This run uses the IHP SG13G2 PDK with a modified .lib file. The gates' delay, capacitance and power values were changed, so the results differ from those of the original IHP SG13G2. The other PDK files (.lef, .gds, wire RC) are unchanged.

`config.mk`:
```
export PLATFORM = ihp-sg13g2
export DESIGN_NAME = ex_muldiv_unit
export DESIGN_NICKNAME = d
export VERILOG_FILES = /design/src/rtl/ex_muldiv_unit.sv
export SDC_FILE = /design/constraint.sdc
export NUM_CORES = 1
export LEC_CHECK = 0
export BUFFER_PORTS_ARGS = -buffer_cell sg13g2_buf_1
export CAP_MARGIN = 20
export CORE_ASPECT_RATIO = 0.5
export CORE_MARGIN = 25
export CORE_UTILIZATION = 62
export DETAILED_ROUTE_END_ITERATION = 10
export LIB_FILES = /design/modified/sg13g2_stdcell_typ_1p20V_25C.lib
export PLACE_DENSITY = 0.79
export SLEW_MARGIN = 25
export SYNTH_ARGS = -nofsm -noshare
export SYNTH_HDL_FRONTEND = slang
export SYNTH_SLANG_ARGS = --single-unit
export TNS_END_PERCENT = 30
```
`constraint.sdc`:
```
create_clock -name clk -period 3.7 [get_ports clk]
set_input_delay 1.11 -clock clk [delete_from_list [all_inputs] [get_ports clk]]
set_output_delay 1.11 -clock clk [all_outputs]
set_load 0.05 [all_outputs]
```
`src/rtl/ex_muldiv_unit.sv`:
```
// ex_muldiv_unit: iterative 32-bit multiply/divide beside the EX-stage ALU.
// It owns the HI/LO registers, stalls the front of the pipeline while an
// operation is in flight, and serves MTHI/MTLO writes when idle.
module ex_muldiv_unit #(
    parameter int ITER = 32
) (
    input  logic        clk,
    input  logic        rst,
    input  logic        start,
    input  logic [1:0]  md_op,
    input  logic [31:0] op1_E,
    input  logic [31:0] op2_E,
    input  logic        kill,
    input  logic        hi_we,
    input  logic        lo_we,
    input  logic [31:0] wdata,
    input  logic        hilo_rd,
    output logic [31:0] hi,
    output logic [31:0] lo,
    output logic        busy,
    output logic        done,
    output logic        stall
);

    typedef enum logic [1:0] {S_IDLE, S_CALC, S_FIX} state_t;

    state_t      r_state;
    state_t      w_state_next;
    logic [4:0]  r_cnt;
    logic [63:0] r_acc;       // mul: {partial product, multiplier}; div: {remainder, dividend/quotient}
    logic [31:0] r_b;         // mul: multiplicand magnitude; div: divisor magnitude
    logic [31:0] r_a_raw;     // raw dividend, returned in HI on divide by zero
    logic        r_sign_a;
    logic        r_sign_b;
    logic        r_is_div;
    logic        r_b_zero;
    logic [31:0] r_hi;
    logic [31:0] r_lo;
    logic        r_done;

    logic        w_signed;
    logic        w_is_div;
    logic [31:0] w_mag_a;
    logic [31:0] w_mag_b;
    logic [32:0] w_mul_sum;
    logic [63:0] w_mul_next;
    logic [32:0] w_div_rem;
    logic        w_div_ge;
    logic [31:0] w_div_diff;
    logic [63:0] w_div_next;
    logic [63:0] w_prod_fix;
    logic [31:0] w_quot_fix;
    logic [31:0] w_rem_fix;

    assign w_signed = md_op[0];
    assign w_is_div = md_op[1];
    assign w_mag_a  = (w_signed && op1_E[31]) ? -op1_E : op1_E;
    assign w_mag_b  = (w_signed && op2_E[31]) ? -op2_E : op2_E;

    // One radix-2 shift-add step: add multiplicand to the upper half when the
    // current multiplier bit is set, then shift the whole 64-bit pair right.
    assign w_mul_sum  = {1'b0, r_acc[63:32]} + (r_acc[0] ? {1'b0, r_b} : 33'd0);
    assign w_mul_next = {w_mul_sum, r_acc[31:1]};

    // One restoring-divide step: shift the next dividend bit into the
    // remainder and subtract the divisor when it fits.
    assign w_div_rem  = {r_acc[63:32], r_acc[31]};
    assign w_div_ge   = (w_div_rem >= {1'b0, r_b});
    assign w_div_diff = w_div_rem[31:0] - r_b;
    assign w_div_next = {(w_div_ge ? w_div_diff : w_div_rem[31:0]), r_acc[30:0], w_div_ge};

    // Sign correction of the unsigned magnitude results.
    assign w_prod_fix = (r_sign_a ^ r_sign_b) ? -r_acc : r_acc;
    assign w_quot_fix = (r_sign_a ^ r_sign_b) ? -r_acc[31:0] : r_acc[31:0];
    assign w_rem_fix  = r_sign_a ? -r_acc[63:32] : r_acc[63:32];

    // Next-state logic; kill returns to IDLE from any state.
    always_comb begin
        w_state_next = r_state;
        case (r_state)
            S_IDLE: if (start) w_state_next = S_CALC;
            S_CALC: if (r_cnt == 5'(ITER - 1)) w_state_next = S_FIX;
            S_FIX:  w_state_next = S_IDLE;
            default: w_state_next = S_IDLE;
        endcase
        if (kill) w_state_next = S_IDLE;
    end

    // State register.
    always_ff @(posedge clk) begin
        if (rst) r_state <= S_IDLE;
        else     r_state <= w_state_next;
    end

    // Datapath: operand latch, iteration, result write-back and MTHI/MTLO.
    always_ff @(posedge clk) begin
        if (rst) begin
            r_cnt    <= '0;
            r_acc    <= '0;
            r_b      <= '0;
            r_a_raw  <= '0;
            r_sign_a <= 1'b0;
            r_sign_b <= 1'b0;
            r_is_div <= 1'b0;
            r_b_zero <= 1'b0;
            r_hi     <= '0;
            r_lo     <= '0;
            r_done   <= 1'b0;
        end else begin
            r_done <= 1'b0;
            case (r_state)
                S_IDLE: begin
                    if (hi_we) r_hi <= wdata;
                    if (lo_we) r_lo <= wdata;
                    if (start && !kill) begin
                        r_cnt    <= '0;
                        r_is_div <= w_is_div;
                        r_sign_a <= w_signed & op1_E[31];
                        r_sign_b <= w_signed & op2_E[31];
                        r_a_raw  <= op1_E;
                        r_b_zero <= (op2_E == 32'd0);
                        r_b      <= w_is_div ? w_mag_b : w_mag_a;
                        r_acc    <= {32'd0, (w_is_div ? w_mag_a : w_mag_b)};
                    end
                end
                S_CALC: begin
                    if (!kill) begin
                        r_acc <= r_is_div ? w_div_next : w_mul_next;
                        r_cnt <= r_cnt + 5'd1;
                    end
                end
                S_FIX: begin
                    if (!kill) begin
                        r_done <= 1'b1;
                        if (!r_is_div) begin
                            r_hi <= w_prod_fix[63:32];
                            r_lo <= w_prod_fix[31:0];
                        end else if (r_b_zero) begin
                            r_hi <= r_a_raw;
                            r_lo <= 32'hFFFF_FFFF;
                        end else begin
                            r_hi <= w_rem_fix;
                            r_lo <= w_quot_fix;
                        end
                    end
                end
                default: ;
            endcase
        end
    end

    assign hi    = r_hi;
    assign lo    = r_lo;
    assign done  = r_done;
    assign busy  = (r_state != S_IDLE);
    assign stall = busy & (start | hilo_rd | hi_we | lo_we);

endmodule
```
`ihp-sg13g2_excerpts/config.mk`:
```
# Excerpt of ihp-sg13g2/config.mk
# The design's config.mk overrides what is set with ?=.
export DONT_USE_CELLS += \
sg13g2_lgcp_1 \
sg13g2_sighold \
sg13g2_slgcp_1 \
sg13g2_dfrbp_2
export IO_PLACER_V ?= Metal2
export IO_PLACER_H ?= Metal3
export CORE_MARGIN ?= 17.5
export PLACE_DENSITY ?= 0.65
export MIN_ROUTING_LAYER    ?= Metal2
export MAX_ROUTING_LAYER    ?= Metal5
```
`ihp-sg13g2_excerpts/tech.lef`:
```
# Excerpt of ihp-sg13g2/lef/sg13g2_tech.lef
LAYER Metal2
  TYPE ROUTING ;
  DIRECTION VERTICAL ;
  PITCH 0.48 ;
  WIDTH 0.20 ;
END Metal2
LAYER Metal3
  TYPE ROUTING ;
  DIRECTION HORIZONTAL ;
  PITCH 0.42 ;
  WIDTH 0.20 ;
END Metal3
LAYER Metal4
  TYPE ROUTING ;
  DIRECTION VERTICAL ;
  PITCH 0.48 ;
  WIDTH 0.20 ;
END Metal4
LAYER Metal5
  TYPE ROUTING ;
  DIRECTION HORIZONTAL ;
  PITCH 0.42 ;
  WIDTH 0.20 ;
END Metal5
# Excerpt of ihp-sg13g2/lef/sg13g2_stdcell.lef
SITE CoreSite
  CLASS CORE ;
  SIZE 0.48 BY 3.78 ;
END CoreSite
```
`ihp-sg13g2_excerpts/setRC.tcl`:
```
# Excerpt of ihp-sg13g2/setRC.tcl
# kohm/um and pF/um, for estimates until the routed wires are extracted.
set_layer_rc -layer Metal2 -resistance 2.53519E-03 -capacitance 1.69121E-04
set_layer_rc -layer Metal3 -resistance 1.54329E-03 -capacitance 1.82832E-04
set_layer_rc -layer Metal4 -resistance 6.31424E-04 -capacitance 1.66454E-04
set_layer_rc -layer Metal5 -resistance 6.84051E-04 -capacitance 8.57431E-05
set_wire_rc -signal -resistance 2.07259E-03 -capacitance 1.73072E-04
set_wire_rc -clock -resistance 2.48603E-03 -capacitance 1.44812E-04
```
`ihp-sg13g2_excerpts/modified/cells.lib`:
```
/* Modified .lib (not the original IHP SG13G2 values) */
/* Excerpt of the modified library that the flow read. It holds, for a selection of cell families,
   the type with the most total area after synthesis of run 1. Some cells of the worst setup path
   after synthesis of run 1 are included. Some of that path's arcs have their delay table, with only
   the index points near the path's slews and loads. Further tables are examples, with their first
   few index points only. Everything else is left out. */
/* /design/modified/sg13g2_stdcell_typ_1p20V_25C.lib (modified) */
library (sg13g2_stdcell_typ_1p20V_25C) {
  delay_model : table_lookup;
  capacitive_load_unit (1,pf);
  leakage_power_unit : "1pW";
  time_unit : "1ns";
  voltage_unit : "1V";
  nom_voltage : 1.2;
  power_lut_template (POWER_7x7ds1) {
    variable_1 : input_transition_time;
    variable_2 : total_output_net_capacitance;
  }
  lu_table_template (TIMING_DELAY_7x7ds1) {
    variable_1 : input_net_transition;
    variable_2 : total_output_net_capacitance;
  }
  power_lut_template (passive_POWER_7x1ds1) {
    variable_1 : input_transition_time;
  }
  cell (sg13g2_a21oi_1) {
    area : 9.072;
    cell_leakage_power : 165.992;
    pin (Y) {
      direction : "output";
      function : "!((A1*A2)+B1)";
      timing () {
        related_pin : "A1";
        timing_sense : negative_unate;
        timing_type : combinational;
        cell_rise (TIMING_DELAY_7x7ds1) {
          index_1 ("0.0186, 0.0966, 0.174");
          index_2 ("0.001, 0.0234");
          values ( \
            "0.0370591, 0.141175", \
            "0.0573918, 0.166818", \
            "0.0685219, 0.188377" \
          );
        }
      }
    }
    pin (A1) {
      direction : "input";
      capacitance : 0.00244128;
    }
    pin (A2) {
      direction : "input";
      capacitance : 0.00247009;
    }
    pin (B1) {
      direction : "input";
      capacitance : 0.00233141;
    }
  }
  cell (sg13g2_and2_1) {
    area : 9.072;
    cell_leakage_power : 313.751;
    pin (X) {
      direction : "output";
      function : "(A*B)";
    }
    pin (A) {
      direction : "input";
      capacitance : 0.00213575;
    }
    pin (B) {
      direction : "input";
      capacitance : 0.00213034;
    }
  }
  cell (sg13g2_and4_1) {
    area : 14.5152;
    pin (X) {
      direction : "output";
      function : "(A*B*C*D)";
      timing () {
        related_pin : "C";
        timing_sense : positive_unate;
        timing_type : combinational;
        cell_rise (TIMING_DELAY_7x7ds1) {
          index_1 ("0.0186, 0.0966, 0.174");
          index_2 ("0.001, 0.0234");
          values ( \
            "0.108542, 0.175114", \
            "0.131188, 0.197991", \
            "0.148449, 0.21617" \
          );
        }
      }
    }
    pin (A) {
      direction : "input";
      capacitance : 0.00199061;
    }
    pin (B) {
      direction : "input";
      capacitance : 0.00209646;
    }
    pin (C) {
      direction : "input";
      capacitance : 0.0020926;
    }
    pin (D) {
      direction : "input";
      capacitance : 0.00209929;
    }
  }
  cell (sg13g2_buf_1) {
    area : 7.2576;
    cell_leakage_power : 281.308;
    pin (X) {
      direction : "output";
      function : "A";
    }
    pin (A) {
      direction : "input";
      capacitance : 0.00233129;
    }
  }
  cell (sg13g2_buf_2) {
    area : 9.072;
    pin (X) {
      direction : "output";
      function : "A";
      timing () {
        related_pin : "A";
        timing_sense : positive_unate;
        timing_type : combinational;
        cell_fall (TIMING_DELAY_7x7ds1) {
          index_1 ("0.0186, 0.0966");
          index_2 ("0.001, 0.0468");
          values ( \
            "0.0506696, 0.101731", \
            "0.0807828, 0.132924" \
          );
        }
      }
    }
    pin (A) {
      direction : "input";
      capacitance : 0.00269784;
    }
  }
  cell (sg13g2_dfrbpq_1) {
    area : 48.9888;
    cell_leakage_power : 898.508;
    pin (Q) {
      direction : "output";
      function : "IQ";
      timing () {
        related_pin : "CLK";
        timing_sense : non_unate;
        timing_type : rising_edge;
        cell_rise (TIMING_DELAY_7x7ds1) {
          index_1 ("0.0186, 0.0966");
          index_2 ("0.001, 0.0234, 0.039");
          values ( \
            "0.135991, 0.192754, 0.230439", \
            "0.168678, 0.225941, 0.263727" \
          );
        }
      }
    }
    pin (CLK) {
      direction : "input";
      capacitance : 0.00279738;
      internal_power () {
        rise_power (passive_POWER_7x1ds1) {
          index_1 ("0.0186, 0.0966");
          values ( \
            "0.0113782, 0.0109803" \
          );
        }
      }
    }
    pin (D) {
      direction : "input";
      capacitance : 0.00143382;
    }
    pin (RESET_B) {
      direction : "input";
      capacitance : 0.00513753;
    }
    ff (IQ,IQN) {
      clear : "RESET_B'";
      clocked_on : "CLK";
      next_state : "D";
    }
  }
  cell (sg13g2_inv_1) {
    area : 5.4432;
    cell_leakage_power : 111.516;
    pin (Y) {
      direction : "output";
      function : "!(A)";
      timing () {
        related_pin : "A";
        timing_sense : negative_unate;
        timing_type : combinational;
        cell_rise (TIMING_DELAY_7x7ds1) {
          index_1 ("0.0186, 0.0966");
          index_2 ("0.001, 0.0234, 0.039");
          values ( \
            "0.0187139, 0.0772562, 0.116605", \
            "0.0362484, 0.115915, 0.156831" \
          );
        }
      }
    }
    pin (A) {
      direction : "input";
      capacitance : 0.00217926;
    }
  }
  cell (sg13g2_mux2_1) {
    area : 18.144;
    cell_leakage_power : 529.629;
    pin (X) {
      direction : "output";
      function : "(!S*A0)+(S*A1)";
      timing () {
        related_pin : "A1";
        timing_sense : positive_unate;
        timing_type : combinational;
        cell_fall (TIMING_DELAY_7x7ds1) {
          index_1 ("0.0186, 0.0966");
          index_2 ("0.001, 0.0234");
          values ( \
            "0.0814745, 0.144285", \
            "0.108087, 0.171727" \
          );
        }
      }
    }
    pin (A0) {
      direction : "input";
      capacitance : 0.00222444;
    }
    pin (A1) {
      direction : "input";
      capacitance : 0.00230769;
    }
    pin (S) {
      direction : "input";
      capacitance : 0.00404025;
    }
  }
  cell (sg13g2_nand2_1) {
    area : 7.2576;
    cell_leakage_power : 117.806;
    pin (Y) {
      direction : "output";
      function : "!(A*B)";
    }
    pin (A) {
      direction : "input";
      capacitance : 0.00285707;
    }
    pin (B) {
      direction : "input";
      capacitance : 0.00294834;
    }
  }
  cell (sg13g2_nand2b_1) {
    area : 9.072;
    pin (Y) {
      direction : "output";
      function : "!(!A_N*B)";
      timing () {
        related_pin : "B";
        timing_sense : negative_unate;
        timing_type : combinational;
        cell_fall (TIMING_DELAY_7x7ds1) {
          index_1 ("0.0186, 0.0966");
          index_2 ("0.001, 0.0234");
          values ( \
            "0.0393696, 0.137806", \
            "0.0636159, 0.174685" \
          );
        }
      }
    }
    pin (A_N) {
      direction : "input";
      capacitance : 0.00221976;
    }
    pin (B) {
      direction : "input";
      capacitance : 0.00299512;
    }
  }
  cell (sg13g2_nor2_1) {
    area : 7.2576;
    cell_leakage_power : 101.167;
    pin (Y) {
      direction : "output";
      function : "!(A+B)";
      internal_power () {
        related_pin : "B";
        rise_power (POWER_7x7ds1) {
          index_1 ("0.0186, 0.0966, 0.174");
          index_2 ("0.001, 0.0234, 0.039");
          values ( \
            "0.00231879, 0.0027525, 0.0027551", \
            "0.0022322, 0.00248956, 0.00252643", \
            "0.00239216, 0.0024666, 0.00248637" \
          );
        }
      }
    }
    pin (A) {
      direction : "input";
      capacitance : 0.0022501;
    }
    pin (B) {
      direction : "input";
      capacitance : 0.0021601;
    }
  }
  cell (sg13g2_nor4_2) {
    area : 21.7728;
    pin (Y) {
      direction : "output";
      function : "!(A+B+C+D)";
      timing () {
        related_pin : "A";
        timing_sense : negative_unate;
        timing_type : combinational;
        cell_rise (TIMING_DELAY_7x7ds1) {
          index_1 ("0.0186, 0.0966, 0.174");
          index_2 ("0.001, 0.0468");
          values ( \
            "0.083403, 0.289585", \
            "0.102495, 0.30909", \
            "0.114986, 0.32374" \
          );
        }
      }
    }
    pin (A) {
      direction : "input";
      capacitance : 0.00426157;
    }
    pin (B) {
      direction : "input";
      capacitance : 0.0042307;
    }
    pin (C) {
      direction : "input";
      capacitance : 0.00419732;
    }
    pin (D) {
      direction : "input";
      capacitance : 0.00409514;
    }
  }
  cell (sg13g2_o21ai_1) {
    area : 9.072;
    cell_leakage_power : 210.222;
    pin (Y) {
      direction : "output";
      function : "!((A1+A2)*B1)";
      timing () {
        related_pin : "A2";
        timing_sense : negative_unate;
        timing_type : combinational;
        cell_rise (TIMING_DELAY_7x7ds1) {
          index_1 ("0.0186, 0.0966, 0.174");
          index_2 ("0.001, 0.0234");
          values ( \
            "0.0526354, 0.194728", \
            "0.0791077, 0.226793", \
            "0.0976878, 0.258116" \
          );
        }
      }
    }
    pin (A1) {
      direction : "input";
      capacitance : 0.00266352;
    }
    pin (A2) {
      direction : "input";
      capacitance : 0.00263907;
    }
    pin (B1) {
      direction : "input";
      capacitance : 0.00253561;
    }
  }
  cell (sg13g2_or2_1) {
    area : 9.072;
    cell_leakage_power : 216.003;
    pin (X) {
      direction : "output";
      function : "(A+B)";
    }
    pin (A) {
      direction : "input";
      capacitance : 0.00192563;
    }
    pin (B) {
      direction : "input";
      capacitance : 0.00179175;
    }
  }
  cell (sg13g2_or4_1) {
    area : 14.5152;
    pin (X) {
      direction : "output";
      function : "(A+B+C+D)";
      timing () {
        related_pin : "D";
        timing_sense : positive_unate;
        timing_type : combinational;
        cell_fall (TIMING_DELAY_7x7ds1) {
          index_1 ("0.0186, 0.0966, 0.174");
          index_2 ("0.001, 0.0234");
          values ( \
            "0.113981, 0.184226", \
            "0.134927, 0.205458", \
            "0.154344, 0.225199" \
          );
        }
      }
    }
    pin (A) {
      direction : "input";
      capacitance : 0.00201852;
    }
    pin (B) {
      direction : "input";
      capacitance : 0.00194778;
    }
    pin (C) {
      direction : "input";
      capacitance : 0.00192222;
    }
    pin (D) {
      direction : "input";
      capacitance : 0.00185819;
    }
  }
  cell (sg13g2_tiehi) {
    area : 7.2576;
    cell_leakage_power : 121.358;
    pin (L_HI) {
      direction : "output";
      function : "1";
    }
  }
  cell (sg13g2_xnor2_1) {
    area : 14.5152;
    cell_leakage_power : 241.511;
    pin (Y) {
      direction : "output";
      function : "!(A^B)";
      timing () {
        related_pin : "A";
        timing_sense : non_unate;
        timing_type : combinational;
        cell_rise (TIMING_DELAY_7x7ds1) {
          index_1 ("0.0186, 0.0966, 0.174");
          index_2 ("0.001, 0.0234, 0.039");
          values ( \
            "0.0505884, 0.173366, 0.257003", \
            "0.0762022, 0.203282, 0.287257", \
            "0.0921139, 0.229121, 0.313822" \
          );
        }
      }
      internal_power () {
        related_pin : "B";
        rise_power (POWER_7x7ds1) {
          index_1 ("0.0186, 0.0966, 0.174");
          index_2 ("0.001, 0.0234");
          values ( \
            "0.00692055, 0.00689179", \
            "0.0066272, 0.00676435", \
            "0.00663205, 0.00677648" \
          );
        }
      }
    }
    pin (A) {
      direction : "input";
      capacitance : 0.00567801;
    }
    pin (B) {
      direction : "input";
      capacitance : 0.00513919;
    }
  }
}
```
The following results are with the modified .lib, not the original.
After elaboration in Yosys (flattened, before gate mapping)
Index checks and enable logic that the tools add are counted.
- latch bits: 0
- register bits after elaboration: 204
- RAM bits: 0
- ROM bits: 0
- memories kept: 0
- magnitude comparators: 1
- div/mod/pow operators: 0
- shift-type cells: 0
- bitwise operators: 8
- multiply operators: 0
- reduce and logical (&&, ||, !) cells: 16
- add/sub/neg operators: 8
- equal/unequal tests: 10
- multiplexer cells: 30
- operators with widths (cell ; count):
    two-way mux 32 bit ; 16
    two-way mux 64 bit ; 4
    negator 32 bit ; 4
    case mux 32 bit (2 select lines) ; 2
    case mux 64 bit (2 select lines) ; 1
    negator 64 bit ; 1
    adder 32 x 32 -> 33 bit ; 1
    greater-or-equal comparator 33 x 32 -> 1 bit ; 1
    logical NOT 32 bit ; 1
    subtractor 32 bit ; 1
    != test 2 bit (second input constant) ; 7
    two-way mux 5 bit ; 2
    case mux 5 bit (2 select lines) ; 1
    AND reduction 3 bit ; 3
    nonzero test 2 bit ; 3
    adder 5 x 1 -> 5 bit (second input constant) ; 1
    equality test 5 bit (second input constant) ; 1
    two-way mux 2 bit ; 2
    case mux 2 bit (2 select lines) ; 1
    AND reduction 2 bit ; 2
    OR reduction 2 bit ; 2
    AND 1 bit ; 3
    logical AND 1 bit ; 3
    bitwise OR 1 bit ; 3
    7 further kinds ; 7

Longest topological paths before layout
Gate-level depths: netlist of run 1.
- depth in word-level cells: 6
- gate-level depth with buffers: 24
- mapped depth without buffers: 16

Worst setup path after synthesis of run 1
OpenSTA, ideal clock, no wires.
- path type: in2reg
- start point: in op1_E[0]
- end point: reg r_acc[31]
- data required time: 3594 ps
- setup time: 106 ps
- arrival: 2952 ps
- path buffers: 5
- stages: 21
- slack: 642 ps
- path through: buf_4 -> nor4_2 -> and4_1 -> buf_2 -> nand4_1 -> buf_2 -> nor4_2 -> nand4_1 -> or4_1 -> buf_2 -> or4_1 -> buf_2 -> nor3_1 -> nor2b_1 -> nand2b_1 -> o21ai_1 -> nand2_2 -> mux2_1 -> o21ai_1 -> nand2_1 -> a21oi_1
- longest elaborated chain between the ends: 5
- ends and longest elaborated chain (element ; RTL line ; RTL):
    start, declared ; 11 ; input logic [31:0] op1_E,
    negator 32 bit ; 57 ; assign w_mag_a = (w_signed && op1_E[31]) ? -op1_E : op1_E;
    two-way mux 32 bit ; 57 ;
    two-way mux 32 bit ; 123 ; r_acc <= {32'd0, (w_is_div ? w_mag_a : w_mag_b)};
    two-way mux 64 bit ; 115 ; if (start && !kill) begin
    case mux 64 bit (2 select lines) ; 111 ; case (r_state)
    end signal, assigned ; 123 ;
    end signal, assigned ; 128 ; r_acc <= r_is_div ? w_div_next : w_mul_next;
    end, declared ; 30 ; logic [63:0] r_acc;
No other way between the ends. The select of a mux whose other input is x is not followed.
A chain may end at the register's enable or synchronous reset.

Final worst setup path of run 1
- start point: in op2_E[0]
- end point: reg r_acc[29]
- longest elaborated chain between the ends: 5
- ends and longest elaborated chain (element ; RTL line ; RTL):
    start, declared ; 12 ; input logic [31:0] op2_E,
    negator 32 bit ; 58 ; assign w_mag_b = (w_signed && op2_E[31]) ? -op2_E : op2_E;
    two-way mux 32 bit ; 58 ;
    two-way mux 32 bit ; 123 ;
    two-way mux 64 bit ; 115 ;
    case mux 64 bit (2 select lines) ; 111 ;
No other way between the ends. The select of a mux whose other input is x is not followed.

The excerpt's cells in the synthesized netlist of run 1
- cells by type (cell type ; count ; area of all instances (µm²)):
    dfrbpq_1 ; 204 ; 9993.7
    xnor2_1 ; 201 ; 2917.6
    nor2_1 ; 376 ; 2728.9
    o21ai_1 ; 263 ; 2385.9
    nand2_1 ; 325 ; 2358.7
    a21oi_1 ; 246 ; 2231.7
    buf_1 ; 255 ; 1850.7
    mux2_1 ; 81 ; 1469.7
    nand2b_1 ; 79 ; 716.7
    inv_1 ; 101 ; 549.8
    buf_2 ; 55 ; 499.0
    and2_1 ; 23 ; 208.7
    nor4_2 ; 8 ; 174.2
    or2_1 ; 16 ; 145.2
    or4_1 ; 10 ; 145.2
    and4_1 ; 6 ; 87.1
    tiehi ; 1 ; 7.3
    other types (20) ; 509 ; 5894.8
    all cells ; 2759 ; 34364.5

Worst setup path after synthesis of run 1, arc by arc
OpenSTA, ideal clock, no wires.
- path type: in2reg
- input arrival: 1.1100 ns
- arc by arc (cell type ; arc ; transitions ; slew at the input (ns) ; load capacitance (pF) ; arc delay (ns)):
    buf_4 ; A to X ; fall to fall ; 0.0000 ; 0.0193 ; 0.0549
    nor4_2 ; A to Y ; fall to rise ; 0.0242 ; 0.0065 ; 0.1097
    and4_1 ; C to X ; rise to rise ; 0.0877 ; 0.0027 ; 0.1338
    buf_2 ; A to X ; rise to rise ; 0.0305 ; 0.0114 ; 0.0646
    nand4_1 ; B to Y ; rise to fall ; 0.0296 ; 0.0026 ; 0.0916
    buf_2 ; A to X ; fall to fall ; 0.0734 ; 0.0113 ; 0.0835
    nor4_2 ; C to Y ; fall to rise ; 0.0269 ; 0.0084 ; 0.1038
    nand4_1 ; D to Y ; rise to fall ; 0.0994 ; 0.0068 ; 0.1625
    or4_1 ; D to X ; fall to fall ; 0.1185 ; 0.0026 ; 0.1456
    buf_2 ; A to X ; fall to fall ; 0.0336 ; 0.0092 ; 0.0656
    or4_1 ; D to X ; fall to fall ; 0.0233 ; 0.0026 ; 0.1204
    buf_2 ; A to X ; fall to fall ; 0.0332 ; 0.0074 ; 0.0635
    nor3_1 ; C to Y ; fall to rise ; 0.0212 ; 0.0039 ; 0.0616
    nor2b_1 ; B_N to Y ; rise to rise ; 0.0666 ; 0.0053 ; 0.0885
    nand2b_1 ; B to Y ; rise to fall ; 0.0473 ; 0.0053 ; 0.0681
    o21ai_1 ; A2 to Y ; fall to rise ; 0.0498 ; 0.0059 ; 0.0947
    nand2_2 ; B to Y ; rise to fall ; 0.0882 ; 0.0045 ; 0.0657
    mux2_1 ; A1 to X ; fall to fall ; 0.0347 ; 0.0025 ; 0.0912
    o21ai_1 ; A2 to Y ; fall to rise ; 0.0287 ; 0.0031 ; 0.0692
    nand2_1 ; B to Y ; rise to fall ; 0.0642 ; 0.0025 ; 0.0582
    a21oi_1 ; A1 to Y ; fall to rise ; 0.0431 ; 0.0014 ; 0.0454
- arrival: 2.9522 ns
- data required time: 3.5945 ns
- slack: 0.6422 ns

The following results are with the modified .lib, not the original.
==> Implementation_results.wiki, run 1 <==
{| class="wikitable"
! Metric !! Value
|-
| Final cycle utilization of the critical path || 0.866
|-
| Share of the synthesized area in the top cell type || 0.291
|-
| Post-CTS setup repair buffer count || 0
|-
| RSZ-0062 raised after global routing || no
|-
| Number of buffers inserted during clock tree synthesis || 31
|-
| Post-synthesis compound-gate area fraction || 0.182
|-
| Xor-xnor portion of the synthesized cell area || 0.115
|-
| Final Util || 0.697
|-
| Average wire per standard cell || 27.3 um
|-
| Hold Violations, Final || 0
|-
| Number of standard cells in the layout, taps in and fillers out || 3094
|-
| Signed area change from the synthesized netlist to the final layout || 9.57%
|-
| Post-synthesis simple-gate area fraction || 0.269
|-
| Final RePlAce weighted congestion || 0.544
|-
| Level count of the clock H-tree || 2
|-
| Insertion delay of the later-clocked pin in the worst-skew pair || 210 ps
|-
| Clock-pin transition on the worst setup and hold timing paths || 20 ps
|-
| Diodes inserted || 0
|-
| Portion of total power attributed to sequential cells || 0.459
|-
| Drc violations || 0
|-
| Site Rows || 43
|-
| Largest area contributor in the synthesized netlist || dfrbpq_1
|-
| Worst slack after detailed placement || 367 ps
|-
| Total via count after detailed routing || 19100
|-
| Wire length of the first global-routing pass || 128000 um
|-
| Total I/O pin count || 172
|-
| Final Slew Violations || 0
|-
| Type of origin of the critical path || input pin
|-
| CP Launch Point || op2_E[0]
|-
| Count of max-cap constraint violations || 0
|-
| Logic gate share of total power || 0.146
|-
| Smallest setup slack after layout || 495 ps
|-
| Clock tree from TritonCTS || built
|-
| Final Skew || 8.28 ps
|-
| Starting density of the core || 0.637
|-
| Power density over cell area || 190 nW/um^2
|-
| Worst R2R Start || r_b[0]$_SDFFE_PP0P_
|-
| Overall routed net length || 84400 um
|-
| Flip-flop and latch count after synthesis || 204
|-
| NetSw || 1.41 mW
|-
| Die Span X || 383 um
|-
| Standby leakage power || 2330 nW
|-
| Hold-fix buffer count after cts || 0
|-
| Class of the worst hold path || flop to flop
|-
| Required time at the endpoint of the critical path || 3810 ps
|-
| Mean instance size in the synthesized netlist || 12.5 um^2
|-
| Count of cell types in the netlist || 37
|-
| Area used by sequential logic in the layout || 9990 um^2
|-
| Inserted tap cell count || 0
|-
| Main combinational cell family by area after synthesis || simple AND/OR/NAND/NOR gates
|-
| Top post-synthesis cells by area || dfrbpq_1 29%, xnor2_1 8.5%, nor2_1 7.9%
|-
| Fin nets || 3198
|-
| Status || finished clean
|-
| Share of the yosys chip area belonging to registers || 0.291
|-
| Via count of the first global-routing pass || 18700
|-
| Setup total negative slack || 0 ps
|-
| IR drop worst, VDD || 7400 uV
|-
| Switching part of the total || 0.197
|-
| Pin count of the biggest net entering global routing || 9
|-
| Proportion of synthesized area in mux cells || 0.0428
|-
| Critical Path AT || 3310 ps
|-
| Overall global routing resource usage || 0.128
|-
| Count of warnings emitted by yosys || 1
|-
| First-iteration detailed-routing DRC count || 1457
|-
| Classification of the worst setup path || input pin to flop
|-
| Die area || 82900 um^2
|-
| Mapped Area || 34400 um^2
|-
| Kind of end point of the critical path || flop
|-
| Slew Limit Headroom || 0.841
|-
| Maximum fanout count along the critical path || 6
|-
| Max-fanout violation count || 0
|-
| Most common cell after layout, fill and taps aside || buf_1
|-
| Mean number of vias per cell || 6.18
|-
| Achievable frequency || 312 MHz
|-
| DPL Wire Length || 69000 um
|-
| FILL cells || 2762
|-
| Number of port buffers || 171
|-
| Number of sinks driven by the clock tree || 204
|-
| Commonest cells after routing, fill and taps aside || 438 x buf_1, 376 x nor2_1, 325 x nand2_1
|-
| Placed Instances || 3060
|-
| Root buffer cell || buf_16
|-
| Number of buffers on the longest clock path || 3
|-
| Internal power contribution || 5.75 mW
|-
| Final period demand of the worst path || 3200 ps
|-
| Antenna-violating nets left || 0
|-
| Portion of total power attributed to the clock network || 0.395
|-
| Share of final-layout standard cells stronger than drive strength 1 || 0.0162
|-
| Gates resized, CTS repair || 0
|-
| Die span in y || 216 um
|-
| Area of the core || 54000 um^2
|-
| Detailed-router iteration count before antenna repair || 5
|-
| Antenna violations before repair || 0
|-
| Post-Synthesis Cells || 2759
|-
| Source of the worst hold timing path || lo[0]$_SDFFE_PP0P_
|-
| Multi-input logic area || 20900 um^2
|-
| Remaining global-route overflow || 0
|-
| Final Setup Violations || 0
|-
| Worst-margin pin slew || 398 ps
|-
| Primary FF master, synth || dfrbpq_1
|}
[final timing paths]
kind / end / slack, ps / cells after the start
max reg2reg: r_acc[38]$_SDFFE_PP0P_ / 800 / 19
min: lo[0]$_SDFFE_PP0P_ / 240 / 2
min reg2reg: lo[0]$_SDFFE_PP0P_ / 240 / 2
max: r_acc[29]$_SDFFE_PP0P_ / 500 / 16
[power by group through the flow]
| stage | Combinational, mW | Sequential (mW) | Clock (mW) |
|---|---|---|---|
| CTS | 1.02 | 3.28 | 2.83 |
| finish | 1.04 | 3.29 | 2.83 |
| detailed placement | 1.01 | 3.30 | 0 |
| floorplan | 0.745 | 3.33 | 0 |
| global route | 1.13 | 3.29 | 2.91 |
| global placement | 0.991 | 3.30 | 0 |
[cells in the mapped netlist, types with 2 or more instances]
cell and number:
nand3_1 55, or2_1 16, and3_1 4, inv_1 101
a221oi_1 48, buf_2 55, and2_1 23, and4_1 6
a21oi_1 246, mux2_1 81, dfrbpq_1 204, xor2_1 72
or3_1 8, nand3b_1 7, xnor2_1 201, nand4_1 18
buf_4 23, nand2_2 2, nand2b_1 79, nor2_1 376
nor2b_1 42, buf_1 255, nand2_1 325, or4_1 10
nor4_2 8, buf_8 7, nor3_2 2, o21ai_1 263
a22oi_1 54, nor4_1 20, a21o_1 27, nor3_1 116
[worst max-delay path: stages]
cell and delay (ps):
buf_1 100, nor4_1 170, nor2b_1 140, nand3b_1 130, nor4_1 300, nand4_1 300
nor4_1 150, nand2b_1 110, nor2_1 150, nand2_1 130, nor3_1 100, a21oi_1 70
xnor2_1 110, nand2b_1 60, nand3_1 110, a21oi_1 70
[final cells by class]
| type | count | share of cell area |
|---|---|---|
| clock buffers | 34 | 0.0404 |
| flip-flops and latches | 204 | 0.265 |
| multi-input cells | 2112 | 0.556 |
| tie cells | 204 | 0.0393 |
| inverters | 101 | 0.0146 |
| repair buffers | 439 | 0.0847 |
[sequential cells by signal, indices dropped and copies added, names as in the netlist]
| name | flops |
|---|---|
| hi | 32 |
| r_acc | 64 |
| r_state | 2 |
| r_b | 32 |
| r_cnt | 5 |
| done | 1 |
| r_sign_b | 1 |
| r_is_div | 1 |
| r_a_raw | 32 |
| r_b_zero | 1 |
| lo | 32 |
| r_sign_a | 1 |
[cells by family after synthesis]
family          count (synthesis)
flops                         204
compound gates                639
simple gates                 1119
mux                            81
xor+xnor                      273
other cells                     1
buf+inv                       442
[through the flow]
step / total power, mW / hold slack (ps) / cell area [um^2]
global placement: 4.29 / 236 / 36100
CTS: 7.13 / 242 / 37700
finish: 7.16 / 242 / 37700
floorplan: 4.07 / 233 / 35800
detailed placement: 4.31 / 237 / 36100
global route: 7.34 / 248 / 37700
[per-layer routing]
| metal | wire length [um] | global-route usage | share of wire | up-vias |
|---|---|---|---|---|
| Metal5 | 103 | 0 | 0.0012 | - |
| Metal4 | 4100 | 0.00403 | 0.049 | 18 |
| Metal3 | 43000 | 0.238 | 0.51 | 720 |
| Metal2 | 37200 | 0.274 | 0.44 | 8638 |
| Metal1 | - | - | - | 9748 |
Note: power is estimated with default switching activity, not from simulation.
==> run 2: changes to the inputs <==
--- a/config.mk
+++ b/config.mk
@@ -9,10 +9,11 @@
 export CAP_MARGIN = 20
 export CORE_ASPECT_RATIO = 0.5
 export CORE_MARGIN = 25
-export CORE_UTILIZATION = 62
+export CORE_UTILIZATION = 64
 export DETAILED_ROUTE_END_ITERATION = 10
+export GPL_ROUTABILITY_DRIVEN = 0
 export LIB_FILES = /design/modified/sg13g2_stdcell_typ_1p20V_25C.lib
-export PLACE_DENSITY = 0.79
+export PLACE_DENSITY = 0.81
 export SLEW_MARGIN = 25
 export SYNTH_ARGS = -nofsm -noshare
 export SYNTH_HDL_FRONTEND = slang
==> constraint.sdc (replaced) <==
create_clock -name clk -period 4.1 [get_ports clk]
set_input_delay 1.23 -clock clk [delete_from_list [all_inputs] [get_ports clk]]
set_output_delay 1.23 -clock clk [all_outputs]
set_load 0.05 [all_outputs]
The following results are with the modified .lib, not the original.
==> Implementation_results.wiki, run 2 (synthesized netlist as in run 1, its figures left out) <==
{| class="wikitable"
! Metric !! Value
|-
| Level count of the clock H-tree || 2 (unchanged)
|-
| First-iteration detailed-routing DRC count || 1376 (was 1457)
|-
| Final Util || 0.726 (was 0.697)
|-
| Signed area change from the synthesized netlist to the final layout || 9.63% (was 9.57%)
|-
| Critical Path AT || 3470 ps (was 3310 ps)
|-
| Drc violations || 0 (unchanged)
|-
| Kind of end point of the critical path || flop (unchanged)
|-
| Die area || 80800 um^2 (was 82900 um^2)
|-
| Final cycle utilization of the critical path || 0.822
|-
| Power density over cell area || 172 nW/um^2 (was 190 nW/um^2)
|-
| Total via count after detailed routing || 19200 (was 19100)
|-
| Remaining global-route overflow || 0 (unchanged)
|-
| Status || finished clean (unchanged)
|-
| Classification of the worst setup path || input pin to flop (unchanged)
|-
| Worst R2R Start || r_acc[31]$_SDFFE_PP0P_ (was r_b[0]$_SDFFE_PP0P_)
|-
| Via count of the first global-routing pass || 18700 (about the same)
|-
| RR Endpoint || r_acc[39]$_SDFFE_PP0P_ (was r_acc[38]$_SDFFE_PP0P_)
|-
| Source of the worst hold timing path || lo[0]$_SDFFE_PP0P_ (unchanged)
|-
| Overall routed net length || 85200 um (was 84400 um)
|-
| Type of origin of the critical path || input pin (unchanged)
|-
| Overall global routing resource usage || 0.134 (was 0.128)
|-
| Maximum fanout count along the critical path || 7 (was 6)
|-
| Total length of routed Metal4 wires || 4140 um (was 4100 um)
|-
| Class of the worst hold path || flop to flop (unchanged)
|-
| Max-fanout violation count || 0 (unchanged)
|-
| Inserted tap cell count || 0 (unchanged)
|-
| Detailed-router iteration count before antenna repair || 5 (unchanged)
|-
| Hold-fix buffer count after cts || 0 (unchanged)
|-
| Total Metal3 wirelength after detailed routing || 43600 um (was 43000 um)
|-
| FILL cells || 2665 (was 2762)
|-
| Multi-input logic area || 20900 um^2 (unchanged)
|-
| Area used by sequential logic in the layout || 9990 um^2 (unchanged)
|-
| Antenna-violating nets left || 0 (unchanged)
|-
| Hold Violations, Final || 0 (unchanged)
|-
| Antenna violations before repair || 0 (unchanged)
|-
| Die Span X || 378 um (was 383 um)
|-
| Final Slew Violations || 0 (unchanged)
|-
| Gates resized, CTS repair || 0 (unchanged)
|-
| Worst-case reg-to-reg path depth || 18 (was 19)
|-
| Achievable frequency || 297 MHz
|-
| DPL Wire Length || 69200 um (was 69000 um)
|-
| Site Rows || 42 (was 43)
|-
| Die span in y || 214 um (was 216 um)
|-
| Total I/O pin count || 172 (unchanged)
|-
| Register with the most flip-flops || r_acc (unchanged)
|-
| Final period demand of the worst path || 3370 ps
|-
| Clock-pin transition on the worst setup and hold timing paths || 20 ps (about the same)
|-
| IR drop worst, VDD || 4680 uV (was 7400 uV)
|-
| Worst hold endpoint || lo[0]$_SDFFE_PP0P_ (unchanged)
|-
| Fin nets || 3201 (was 3198)
|-
| Average wire per standard cell || 27.5 um (was 27.3 um)
|-
| Wire length of the first global-routing pass || 128000 um (about the same)
|-
| Number of buffers inserted during clock tree synthesis || 31 (unchanged)
|-
| Reg-to-reg slack, setup || 1030 ps (was 800 ps)
|-
| Root buffer cell || buf_16 (unchanged)
|-
| Slew Limit Headroom || 0.806 (was 0.841)
|-
| Setup total negative slack || 0 ps (unchanged)
|-
| Number of port buffers || 171 (unchanged)
|-
| Diodes inserted || 0 (unchanged)
|-
| Final Setup Violations || 0 (unchanged)
|-
| Highest Signal Layer || Metal5 (unchanged)
|-
| Metal2 wire length || 37200 um (about the same)
|-
| Number of buffers on the longest clock path || 3 (unchanged)
|-
| Final Skew || 11.4 ps (was 8.28 ps)
|-
| Mean number of vias per cell || 6.19 (was 6.18)
|-
| Worst-margin pin slew || 485 ps (was 398 ps)
|-
| Area of the core || 51900 um^2 (was 54000 um^2)
|-
| Number of sinks driven by the clock tree || 204 (unchanged)
|-
| Clock tree from TritonCTS || built (unchanged)
|-
| Commonest cells after routing, fill and taps aside || 441 x buf_1, 376 x nor2_1, 325 x nand2_1 (was 438 x buf_1, 376 x nor2_1, 325 x nand2_1)
|-
| Required time at the endpoint of the critical path || 4200 ps (was 3810 ps)
|-
| Number of flip-flops under the largest register name || 64 (unchanged)
|-
| RSZ-0062 raised after global routing || no (unchanged)
|-
| Most common cell after layout, fill and taps aside || buf_1 (unchanged)
|-
| Insertion delay of the later-clocked pin in the worst-skew pair || 210 ps (about the same)
|-
| Starting density of the core || 0.662 (was 0.637)
|-
| Share of final-layout standard cells stronger than drive strength 1 || 0.0161 (was 0.0162)
|-
| Post-CTS setup repair buffer count || 0 (unchanged)
|-
| Pin count of the biggest net entering global routing || 9 (unchanged)
|-
| Count of max-cap constraint violations || 0 (unchanged)
|-
| Worst hold path depth || 2 (unchanged)
|-
| Standby leakage power || 2030 nW (was 2330 nW)
|}
[run 2: changes by cell type in the layout (fill, tap and decap cells not counted)]
cell   before  now
buf_1     438  441
[run 2: stage by stage]
| stage | hold slack, ps | power [mW] | instance area [um^2] | setup slack, ps | cells |
|---|---|---|---|---|---|
| 5_1_grt | 250 | 6.62 | 37700 | 546 | 3097 |
| 4_1_cts | 242 | 6.44 | 37700 | 838 | 3097 |
| 3_3_place_gp | 235 | 3.88 | 36200 | 699 | 3063 |
| 6_report | 241 | 6.47 | 37700 | 729 | 3097 |
| 2_1_floorplan | 233 | 3.68 | 35800 | 922 | 2962 |
| 3_5_place_dp | 238 | 3.89 | 36200 | 619 | 3063 |
[run 2: worst max-delay path by stage]
stage          startpoint                endpoint  depth (start not counted)
2_1_floorplan    op1_E[0]  r_acc[31]$_SDFFE_PP0P_                         21
3_3_place_gp     op1_E[0]  r_acc[31]$_SDFFE_PP0P_                         17
3_5_place_dp     op1_E[0]  r_acc[31]$_SDFFE_PP0P_                         17
4_1_cts          op1_E[0]  r_acc[31]$_SDFFE_PP0P_                         17
5_1_grt          op1_E[0]  r_acc[31]$_SDFFE_PP0P_                         17
6_report         op1_E[0]  r_acc[31]$_SDFFE_PP0P_                         17
[run 2: layout make-up]
type,count,share of cell area
clock buffer,34,0.0404
multi-input combinational,2112,0.555
timing repair buffer,442,0.0852
tie,204,0.0393
sequential,204,0.265
inverter,101,0.0146
[run 2: critical path, stage by stage]
cell      delay, ps
buf_1            90
nor4_2          140
and4_1          180
nand4_1         280
nor4_2          170
nand4_1         210
or4_1           220
or4_1           160
nor3_1           90
nor2b_1         120
nand2b_1         90
o21ai_1         110
nand2_2          80
mux2_1          100
o21ai_1          70
nand2_1          70
a21oi_1          60
[run 2: where the power goes]
part,switching [mW],internal [mW]
Sequential,0.0620,2.90
Combinational,0.552,0.390
Clock,0.666,1.89
Total,1.28,5.19
[run 2: per-layer routing]
| layer | vias up | GRT usage |
|---|---|---|
| Metal5 | - | 0 |
| Metal4 | 17 | 0.00165 |
| Metal3 | 724 | 0.250 |
| Metal2 | 8648 | 0.287 |
| Metal1 | 9766 | - |
